$ cat src/rtl/serial_adder.sv
// Digit-serial adder: adds DIGIT bits per clock, LSB slice first, with
// valid/ready handshakes on the operand and result sides.
module serial_adder #(
  parameter int WIDTH = 8,
  parameter int DIGIT = 1
) (
  input  logic             clk,
  input  logic             rst_n,
  input  logic             in_valid,
  output logic             in_ready,
  input  logic [WIDTH-1:0] a,
  input  logic [WIDTH-1:0] b,
  input  logic             cin,
  output logic             out_valid,
  input  logic             out_ready,
  output logic [WIDTH-1:0] sum,
  output logic             cout
);

  localparam int N     = WIDTH / DIGIT;
  localparam int CNT_W = $clog2(N + 1);
  localparam logic [CNT_W-1:0] LAST = CNT_W'(N - 1);

  generate
    if ((WIDTH < 2) || (DIGIT < 1) || ((WIDTH % DIGIT) != 0)) begin : g_bad_params
      $error("serial_adder: WIDTH must be >= 2 and an integer multiple of DIGIT");
    end
  endgenerate

  typedef enum logic [1:0] {
    S_IDLE = 2'd0,
    S_CALC = 2'd1,
    S_DONE = 2'd2
  } state_t;

  state_t             r_state;
  state_t             w_next;
  logic               r_in_ready;
  logic               r_out_valid;
  logic [WIDTH-1:0]   r_a;
  logic [WIDTH-1:0]   r_b;
  logic               r_carry;
  logic [CNT_W-1:0]   r_cnt;
  logic [WIDTH-1:0]   r_sum;
  logic               r_cout;
  logic [DIGIT-1:0]   w_slc_sum;
  logic               w_slc_cout;
  logic               w_accept;

  function automatic logic [1:0] full_add(input logic x, input logic y, input logic ci);
    return {(x & y) | (ci & (x ^ y)), x ^ y ^ ci};
  endfunction

  assign w_accept = r_in_ready & in_valid;

  // Operand registers shift right each CALC cycle, so the active slice is always the low DIGIT bits.
  always_comb begin : ripple
    logic [1:0] v_fa;
    logic       v_c;
    v_c       = r_carry;
    v_fa      = 2'b00;
    w_slc_sum = '0;
    for (int i = 0; i < DIGIT; i++) begin
      v_fa         = full_add(r_a[i], r_b[i], v_c);
      w_slc_sum[i] = v_fa[0];
      v_c          = v_fa[1];
    end
    w_slc_cout = v_c;
  end

  // Next-state decode.
  always_comb begin
    w_next = r_state;
    case (r_state)
      S_IDLE: begin
        if (in_valid) w_next = S_CALC;
        else          w_next = S_IDLE;
      end
      S_CALC: begin
        if (r_cnt == LAST) w_next = S_DONE;
        else               w_next = S_CALC;
      end
      S_DONE: begin
        if (out_ready) w_next = S_IDLE;
        else           w_next = S_DONE;
      end
      default: w_next = S_IDLE;
    endcase
  end

  // State register; handshake flags are registered from the next state.
  always_ff @(posedge clk or negedge rst_n) begin
    if (!rst_n) begin
      r_state     <= S_IDLE;
      r_in_ready  <= 1'b1;
      r_out_valid <= 1'b0;
    end else begin
      r_state     <= w_next;
      r_in_ready  <= (w_next == S_IDLE);
      r_out_valid <= (w_next == S_DONE);
    end
  end

  // Operand capture and per-slice accumulation; results hold outside CALC.
  always_ff @(posedge clk or negedge rst_n) begin
    if (!rst_n) begin
      r_a     <= '0;
      r_b     <= '0;
      r_carry <= 1'b0;
      r_cnt   <= '0;
      r_sum   <= '0;
      r_cout  <= 1'b0;
    end else if (w_accept) begin
      r_a     <= a;
      r_b     <= b;
      r_carry <= cin;
      r_cnt   <= '0;
    end else if (r_state == S_CALC) begin
      r_a     <= r_a >> DIGIT;
      r_b     <= r_b >> DIGIT;
      r_carry <= w_slc_cout;
      r_cnt   <= r_cnt + CNT_W'(1);
      for (int k = 0; k < N; k++) begin
        if (r_cnt == CNT_W'(k)) begin
          r_sum[k*DIGIT +: DIGIT] <= w_slc_sum;
        end
      end
      if (r_cnt == LAST) begin
        r_cout <= w_slc_cout;
      end
    end
  end

  assign in_ready  = r_in_ready;
  assign out_valid = r_out_valid;
  assign sum       = r_sum;
  assign cout      = r_cout;

endmodule

$ cat config.mk
export PLATFORM = ihp-sg13g2
export DESIGN_NAME = serial_adder
export DESIGN_NICKNAME = d
export VERILOG_FILES = /design/src/rtl/serial_adder.sv
export SDC_FILE = /design/constraint.sdc
export NUM_CORES = 1
export LEC_CHECK = 0
export BUFFER_PORTS_ARGS = -buffer_cell sg13g2_buf_2
export CORE_AREA = 25 25 117 120
export CTS_BUF_LIST = sg13g2_buf_4
export DETAILED_ROUTE_END_ITERATION = 10
export DIE_AREA = 0 0 142 145
export REMOVE_ABC_BUFFERS = 1
export SLEW_MARGIN = 20
export SYNTH_ARGS = -nofsm -noshare
export SYNTH_HDL_FRONTEND = slang
export SYNTH_SLANG_ARGS = --single-unit
$ cat constraint.sdc
create_clock -name clk -period 2 [get_ports clk]
set_clock_uncertainty 0.2 [all_clocks]
set_input_delay 0.4 -clock clk [delete_from_list [all_inputs] [get_ports clk]]
set_output_delay 0.4 -clock clk [all_outputs]
set_load 0.05 [all_outputs]
# After elaboration in Yosys (flattened, before gate mapping)
# Index checks and enable logic that the tools add are counted.
# totals
wordCells	58
ram_bits	0
in_bits	21
output_inout_bits	11
latch_bits	0
regBits	34
romBits	0
mem_count	0
# classes
n_reduce_logical	12
muxes	12
magnitude_cmp	0
shifts	0
n_eq_ne	10
bitwise_logic	7
n_mul	0
add_sub_neg	1
n_div	0
# ops
cell	n
$mux W8	4
$reduce_and A3 Y1	8
$eq A4 B3 Y1 const B	4
$eq A4 B2 Y1 const B	2
$mux W4	2
$pmux W2 S3	1
$add A4 B1 Y4 const B	1
$eq A2 B2 Y1 const B	2
$eq A4 B1 Y1 const B	1
$logic_not A2 Y1	2
$logic_not A4 Y1	1
$mux W2	2
$and A1 B1 Y1	3
$mux W1	3
$eq A2 B1 Y1 const B	1
$reduce_bool A2 Y1	1
$xor A1 B1 Y1	2
$not A1 Y1	1
$or A1 B1 Y1	1

# Depth between registers and ports, before layout
# Gate-level depths: netlist of the first run.
# depth
word_depth	5
ltp_mapped	6
mapped_depth_nobuf	4

# Worst setup path before layout of the first run
# No wires, ideal clock.
# synth_timing
path_kind	register to register
startpoint	register out_valid (netlist name)
endpoint	register r_b[0]
required_time_ns	1.678
arrival_ns	1.011
path_buffers	2
stages_incl_launch_ff	6
period_less_slack_ns	1.333
path_slack_ns	0.667
setup_time_ns	0.122
path_cell_list	dfrbpq_1 -> nand2b_1 -> buf_4 -> buf_2 -> mux2_1 -> mux2_1
# synth_rtl
element	line_no	source
end signal, assigned	120	r_b <= r_b >> DIGIT;
end, declared	41	logic [WIDTH-1:0] r_b;

==> results of run 1 <==
[how the worst max path moves through the flow]
| stage | from | end | cells past startpoint |
|---|---|---|---|
| after floorplan | out_valid | sum[1] | 4 |
| after global placement | in_valid | sum[7] | 5 |
| after detailed placement | in_valid | sum[6] | 5 |
| after CTS | out_valid | sum[1] | 4 |
| after global routing | out_valid | sum[1] | 4 |
| final | out_valid | sum[1] | 4 |
[synth_stat cells, drive strengths merged]
library cell / count
dfrbpq: 33
mux2: 36
inv: 6
nor2: 12
nor2b: 3
xor2: 1
nand2: 4
and4: 1
nand3: 4
a22oi: 2
nor3: 3
nand2b: 4
a21oi: 5
buf: 6
xnor2: 4
nand4: 1
o21ai: 5
nor4: 1
[cells in the final DEF, fill, tap and decap left out, types with 4 or more instances in the layout]
cell type / count
buf_2: 31
a21oi_1: 5
nor2_1: 12
mux2_1: 36
dfrbpq_1: 33
buf_1: 9
nand3_1: 4
nand2b_1: 4
buf_4: 9
nand2_1: 4
inv_1: 13
o21ai_1: 5
xnor2_1: 4
[layer usage]
metal	GRT usage	vias to the layer above	share of wire
Metal1	-	573	-
Metal2	0.0798	503	0.52
Metal3	0.0647	2	0.48
Metal4	0	0	0.0038
Metal5	0	-	0
[worst max-delay path, stage by stage (launching register included)]
cell      delay, ns
dfrbpq_1       0.23
nand2b_1       0.28
nor4_2         0.27
nand3_1        0.15
mux2_1         0.16
[sequential cells by signal, summed over array words and instances (netlist names)]
signal / cells
out_valid: 1
r_state: 1
in_ready: 1
r_cnt: 4
sum: 8
r_a: 8
r_b: 8
r_carry: 1
cout: 1
[metrics by stage]
| stage | setup WS [ns] | hold WS [ns] |
|---|---|---|
| finish | 0.595 | 0.117 |
| global placement | 0.523 | 0.0959 |
| CTS | 0.588 | 0.118 |
| global route | 0.485 | 0.127 |
| detailed placement | 0.483 | 0.0934 |
| floorplan | 0.407 | 0.0773 |
[power by group through the flow]
| stage | Clock (mW) | Combinational, mW | Sequential, mW |
|---|---|---|---|
| global route | 0.376 | 0.919 | 1.40 |
| finish | 0.340 | 0.837 | 1.37 |
| global placement | 0 | 0.823 | 1.38 |
| floorplan | 0 | 0.507 | 1.50 |
| detailed placement | 0 | 0.840 | 1.38 |
| CTS | 0.350 | 0.850 | 1.37 |
[cell type report]
cell class,instances,area share
flip-flops and latches,33,0.490
multi-input cells,86,0.343
repair buffers,40,0.105
clock buffers,9,0.0396
clock inverters,7,0.0116
inverters,6,0.00991
[cell families (layout without fill, tap and decap cells)]
logic type | after synthesis | after routing | synth area share
xor+xnor | 5 | 5 | 0.0255
compound gates | 12 | 12 | 0.0396
buf+inv | 12 | 62 | 0.0326
simple gates | 33 | 33 | 0.103
mux | 36 | 36 | 0.230
flops | 33 | 33 | 0.569
==> flow_summary.ini, run 1 <==
[global_routing]
grt_max_degree = 9
antenna_found_initial = 0
grt_usage = 0.0359
grt_pass1_vias = 1205
grt_pass1_wl_um = 7800
overflow = 0

[power_and_ir_drop]
peakVddDrop_v = 0.00456
p_int_mw = 1.83
static-leakage-power_nw = 326
finalPower_mw = 2.55
power_switching_mw = 0.717
powerDensity_mw_per_mm2 = 774
clkPwrFrac = 0.134
pwr-share-comb = 0.328
switching_share = 0.281
p_seq_frac = 0.538

[placed_design]
dpl_cell_area_mm2 = 0.00313
io_buffers = 31
dp_hpwl_um = 3800
place_congestion = 0.492
numPlacedInstances = 165

[layout]
final_area_mm2 = 0.00330
instances_no_fill = 181
register_area_mm2 = 0.00162
multi_input_area_mm2 = 0.00113
diodes = 0
final_nets = 197
syn_to_final_growth_pct = 16.0
nFillCells = 520
drive_above_1_share = 0.232
fin_util = 0.398

[die]
rows = 24
io_pins = 32
core_area_mm2 = 0.00827
start_util = 0.343
die_h_um = 145
taps = 0
die_w_um = 142
dieArea_mm2 = 0.0206

[sta]
drv_fanout = 0
rsz0062_at_grt = no
max_freq_mhz = 712
slew_viol_final = 0
min_period_ns = 1.41
slew_headroom = 0.887
hold_viol = 0
fin_crit_sh = 0.703
finalSetupTns_ns = 0
tightestPinTransition_ns = 0.283
finalSetupViolations = 0

[critical_path]
reg2regPathDepth = 4
worstSetupEndpointType = flop
start_kind = flop
rr_startpoint = out_valid
crit_type = flop to flop
cp_max_fo = 7
r2r-end = sum[1]
regToRegSetupSlack_ns = 0.59
cp.arrival_ns = 1.31
cp_data_required_time_ns = 1.90

[min_path]
hold_class = flop to flop
min-delay-start = sum[6]
whs_path_depth = 1
hold_path_end = sum[6]

[route]
first_pass_iters = 4
metal3_wirelength_um = 2400
wirelength_metal2_um = 2600
vias = 1078
wl_um = 5020
wl_metal4_um = 19
drc_errors = 0
avgViaCountPerCell = 5.96
post_drt_wl_per_cell_um = 27.7
drtIter0Drc = 57
ant_nets = 0

[clock_tree]
hold_buffers = 0
clockRootBuffer = buf_4
cts_setup_buffers = 0
numCtsBuffers = 9
cts_sinks = 33
cts_tree = built
htreeDepth = 3
post_cts_resized = 0
clkTransAtPathRegs_ns = 0.04
insertion_delay_ns = 0.22
clock_tree.buffer_depth = 2

[synth]
synth_cells = 131
netlist_area_mm2 = 0.00284
ys_types = 20
synth_top_area_share = 0.569
synth_top_area_cell = dfrbpq_1
synth_warnings = 1
syn_area_per_cell_um2 = 21.7
synthTopCellsByArea = dfrbpq_1 (57%), mux2_1 (23%), nor2_1 (3.1%)
ys_ff_latch = 33
synth-seq-area-share = 0.569

[status]
status = finished, final reports clean

[run]
max_cap_violations = 0
(Power assumes the default switching activity.)
==> inputs of run 2 (changes only) <==
==> constraint.sdc (replaced) <==
create_clock -name clk -period 1.2 [get_ports clk]
set_clock_uncertainty 0.2 [all_clocks]
set_input_delay 0.24 -clock clk [delete_from_list [all_inputs] [get_ports clk]]
set_output_delay 0.24 -clock clk [all_outputs]
set_load 0.05 [all_outputs]
==> run 2 against run 1 <==
  * Sequential share of layout area is 5.0 points lower
  * First-iteration DRC count is 51% higher
  * Critical path type unchanged
  * Setup slack worse by 0.55 ns
  * Die area stayed put
  * Design area is 12% higher
  * Register-to-register slack worse by 0.55 ns
  * Sequential cell count stayed put
==> flow_summary.ini, run 2 (synthesis gave the netlist of run 1 again) <==
[status]
status = finished, final reports clean

[route]
metal3_wirelength_um = 2380
wl_metal4_um = 56
first_pass_iters = 4
drtIter0Drc = 86
ant_nets = 0
post_drt_wl_per_cell_um = 25.7
avgViaCountPerCell = 5.50
drc_errors = 0
wirelength_metal2_um = 2900
vias = 1144
wl_um = 5340

[layout]
final_nets = 224
diodes = 0
mostFrequentLayoutCells = mux2_1 (36), buf_2 (35), dfrbpq_1 (31)
final_common_cell = mux2_1
drive_above_1_share = 0.255
final_area_mm2 = 0.00368
syn_to_final_growth_pct = 29.6

[critical_path]
cp_max_fo = 4
worstSetupEndpointType = flop
path_cells = nand2b_2 -> nor4_2 -> nand3_1 -> mux2_1
cp_slowest_cell = nor4_2
critPathMaxStageDelay_ns = 0.23
cp.arrival_ns = 1.06
crit_type = flop to flop
cp_data_required_time_ns = 1.11
start_kind = flop

[placed_design]
dp_hpwl_um = 4120
place_congestion = 0.488
dp_slack_ns = -0.0371
dpl_cell_area_mm2 = 0.00323
io_buffers = 31

[die]
core_area_mm2 = 0.00827
taps = 0
die_h_um = 145
io_pins = 32
die_w_um = 142
start_util = 0.343
dieArea_mm2 = 0.0206
rows = 24

[sta]
tightestPinTransition_ns = 0.234
min_period_ns = 1.15
rsz0062_at_grt = yes
hold_viol = 0
fin_ws_ns = 0.0493
finalSetupViolations = 0
fin_crit_sh = 0.959
drv_fanout = 0
max_freq_mhz = 869
slew_viol_final = 0
slew_headroom = 0.907

[clock_tree]
insertion_delay_ns = 0.22
cts_sinks = 33
numCtsBuffers = 9
clockRootBuffer = buf_4
clkTransAtPathRegs_ns = 0.04
clock_tree.buffer_depth = 2
htreeDepth = 3
cts_tree = built

[power_and_ir_drop]
static-leakage-power_nw = 310
powerDensity_mw_per_mm2 = 1200
finalPower_mw = 4.42
peakVddDrop_v = 0.00522

[global_routing]
grt_pass1_wl_um = 8110
grt-busiest-layer = Metal2
grt_max_degree = 9
grt_pass1_vias = 1278
grt_util_metal4 = 0
antenna_found_initial = 0
grt_util_metal3 = 0.0604
overflow = 0
grt_usage = 0.0370
gr-usage-metal2 = 0.0906

[run]
max_cap_violations = 0

[min_path]
hold_class = primary input to flop
[run 2: changes by cell type in the layout (fill, tap and decap cells not counted), moves of 2 or more]
| cell | before | now |
|---|---|---|
| dlygate4sd3_1 | 0 | 15 |
| buf_1 | 9 | 14 |
| buf_2 | 31 | 35 |
| buf_4 | 9 | 11 |
| dfrbpq_1 | 33 | 31 |
| dfrbpq_2 | 0 | 2 |
[run 2: what timing repair did]
item,CTS,global route
setup endpoints to repair,5,15
hold endpoints to repair,6,9
gates cloned,0,0
pin swaps,0,4
setup buffers,0,1
resized for setup,2,4
hold buffers,6,9
[run 2: area by class of cell]
class	instances	area, um^2
timing repair buffer	67	717
clock buffer	9	131
sequential	33	1620
inverter	6	32.7
clock inverter	7	38.1
fill	488	4590
multi-input combinational	86	1140
[run 2: where the power goes]
group	switching (mW)	internal (mW)
logic	0.778	0.800
registers	0.178	2.10
clock network	0.273	0.292
total	1.23	3.19
[run 2: routing by layer]
| metal | vias to the layer above | part of all wire |
|---|---|---|
| Metal1 | 635 | - |
| Metal2 | 502 | 0.54 |
| Metal3 | 7 | 0.45 |
| Metal4 | 0 | 0.010 |
| Metal5 | - | 0 |
[run 2: critical path, delay by kind of cell (launching register included)]
family	cells	cell delay, ns
simple gates	3	0.49
flops	1	0.20
mux	1	0.15
[run 2: final timing paths]
kind	cells past startpoint	endpoint	slack [ns]	startpoint
max	4	sum[1]	0.05	out_valid
min	2	r_a[3]	0.01	a[3]
max reg2reg	4	sum[1]	0.05	out_valid
min reg2reg	1	sum[5]	0.12	sum[5]
max in group asynchronous	2	r_cnt[2]	0.46	rst_n
min in group asynchronous	1	r_b[6]	0.03	rst_n
[run 2: metrics by stage]
stage               setup TNS, ns  hold slack (ns)  instances  utilization
CTS                             0          0.00119        198        0.424
global placement                0           0.0975        176        0.391
global route              -0.0627          0.00101        208        0.445
finish                          0           0.0147        208        0.445
detailed placement         -0.142            0.109        176        0.391
floorplan                   -5.04           0.0773        125            -
==> inputs of run 3 (changes only) <==
==> constraint.sdc (replaced) <==
create_clock -name clk -period 0.9 [get_ports clk]
set_clock_uncertainty 0.2 [all_clocks]
set_input_delay 0.18 -clock clk [delete_from_list [all_inputs] [get_ports clk]]
set_output_delay 0.18 -clock clk [all_outputs]
set_load 0.05 [all_outputs]
==> run 3 against run 2 <==
  * The run now ends with negative hold slack, negative setup slack unresolved
  * Setup slack worse by 0.32 ns
  * Critical path depth up 2
  * Cell count increased by 18%
  * Clock power up 35%
  * Via count grew 14%
  * Register-to-register slack got worse by 0.32 ns
  * Die area is the same
  * Design area is 21% higher
  * Core utilization rose by 9.3 points
  * Global-route usage increased by 0.72 points
  * Sequential power is 35% higher
  * First-iteration DRC count fell by 30%
==> flow_summary.ini, run 3 (synthesis gave the netlist of run 1 again) <==
[layout]
register_area_mm2 = 0.00164
mostFrequentLayoutCells = mux2_1 (36), buf_2 (33), buf_1 (27)
final_common_cell = mux2_1
final_area_mm2 = 0.00445
fin_util = 0.538
drive_above_1_share = 0.404
final_nets = 261
multi_input_area_mm2 = 0.00120
nFillCells = 442
diodes = 0
syn_to_final_growth_pct = 56.6

[sta]
slew_headroom = 0.912
slew_viol_final = 0
drv_fanout = 0
min_period_ns = 1.17
fin_crit_sh = 1.30
rsz0062_at_grt = yes
tightestPinTransition_ns = 0.221
fin_ws_ns = -0.266
finalSetupViolations = 33
max_freq_mhz = 857
hold_viol = 2
hold_ws_ns = -0.0353
finalSetupTns_ns = -5.92

[critical_path]
worstSetupEndpointType = flop
cp.arrival_ns = 1.08
start_kind = flop
cp_data_required_time_ns = 0.81
reg2regPathDepth = 6
cp_max_fo = 4
crit_type = flop to flop

[route]
drtIter0Drc = 60
vias = 1309
ant_nets = 0
avgViaCountPerCell = 5.34
first_pass_iters = 4
wl_um = 6290
drc_errors = 0
post_drt_wl_per_cell_um = 25.7

[clock_tree]
clkTransAtPathRegs_ns = 0.04
numCtsBuffers = 9
insertion_delay_ns = 0.23
clock_tree.buffer_depth = 2
cts_tree = built
htreeDepth = 3
clockRootBuffer = buf_4
cts_sinks = 33
hold_buffers = 18

[die]
dieArea_mm2 = 0.0206
start_util = 0.343
rows = 24
die_w_um = 142
die_h_um = 145
core_area_mm2 = 0.00827
io_pins = 32
taps = 0

[placed_design]
place_congestion = 0.488
dpl_cell_area_mm2 = 0.00332
dp_hpwl_um = 4170
io_buffers = 31
dp_slack_ns = -0.273

[status]
violations = negative hold slack, negative setup slack
status = finished, violations left

[global_routing]
overflow = 0
grt_max_degree = 9
grt_usage = 0.0442
grt_pass1_wl_um = 9940
antenna_found_initial = 0
grt_pass1_vias = 1456

[run]
max_cap_violations = 0

[min_path]
hold_class = primary input to flop
whs_path_depth = 4

[power_and_ir_drop]
static-leakage-power_nw = 281
powerDensity_mw_per_mm2 = 1570
peakVddDrop_v = 0.0196
run 3: changes by cell type in the layout (fill, tap and decap cells not counted), sizes merged:
cell         change
buf             +34
dlygate4sd3      +3
run 3: metal layers:
layer	part of all wire	wire (um)	track usage	vias to the layer above
Metal5	0	0	0	-
Metal4	0.021	129	0	0
Metal3	0.41	2590	0.0698	21
Metal2	0.57	3570	0.111	585
Metal1	-	-	-	703
run 3: path summary, 6_finish.rpt:
kind	startpoint	to	slack [ns]
setup / recovery	in_ready	sum[6]	-0.27
hold / removal	out_ready	in_ready	-0.04
setup reg to reg	in_ready	sum[6]	-0.27
hold reg to reg	r_b[7]	r_b[7]	0.12
max in group asynchronous	rst_n	r_b[4]	0.02
min in group asynchronous	rst_n	out_valid	0.12
run 3: area by class of cell:
cell class,instances,share of cell area
clock buffer,9,0.0294
inverter,6,0.00775
clock inverter,7,0.00856
multi-input combinational,86,0.269
sequential,33,0.369
timing repair buffer,104,0.317
run 3: metrics by stage:
stage / instances / total power, mW
floorplan: 125 / 4.45
global placement: 188 / 5.04
detailed placement: 188 / 5.12
CTS: 240 / 6.77
global route: 245 / 7.37
finish: 245 / 6.99
run 3: repair_timing:
item	in CTS	in global routing
endpoints found under the setup margin	43	44
setup buffers	18	7
gates resized for setup	61	22
endpoints found under the hold margin	21	2
pin swaps	10	6
run 3: power by group:
group	switching, mW	internal (mW)
Clock	0.375	0.389
Sequential	0.240	2.84
Combinational	1.28	1.86
run 3: worst max-delay path, stage by stage (launching register included):
cell	delay, ns
dfrbpq_1	0.20
buf_1	0.08
nand2b_2	0.10
nand3_1	0.10
buf_4	0.12
nor3_2	0.08
mux2_1	0.17
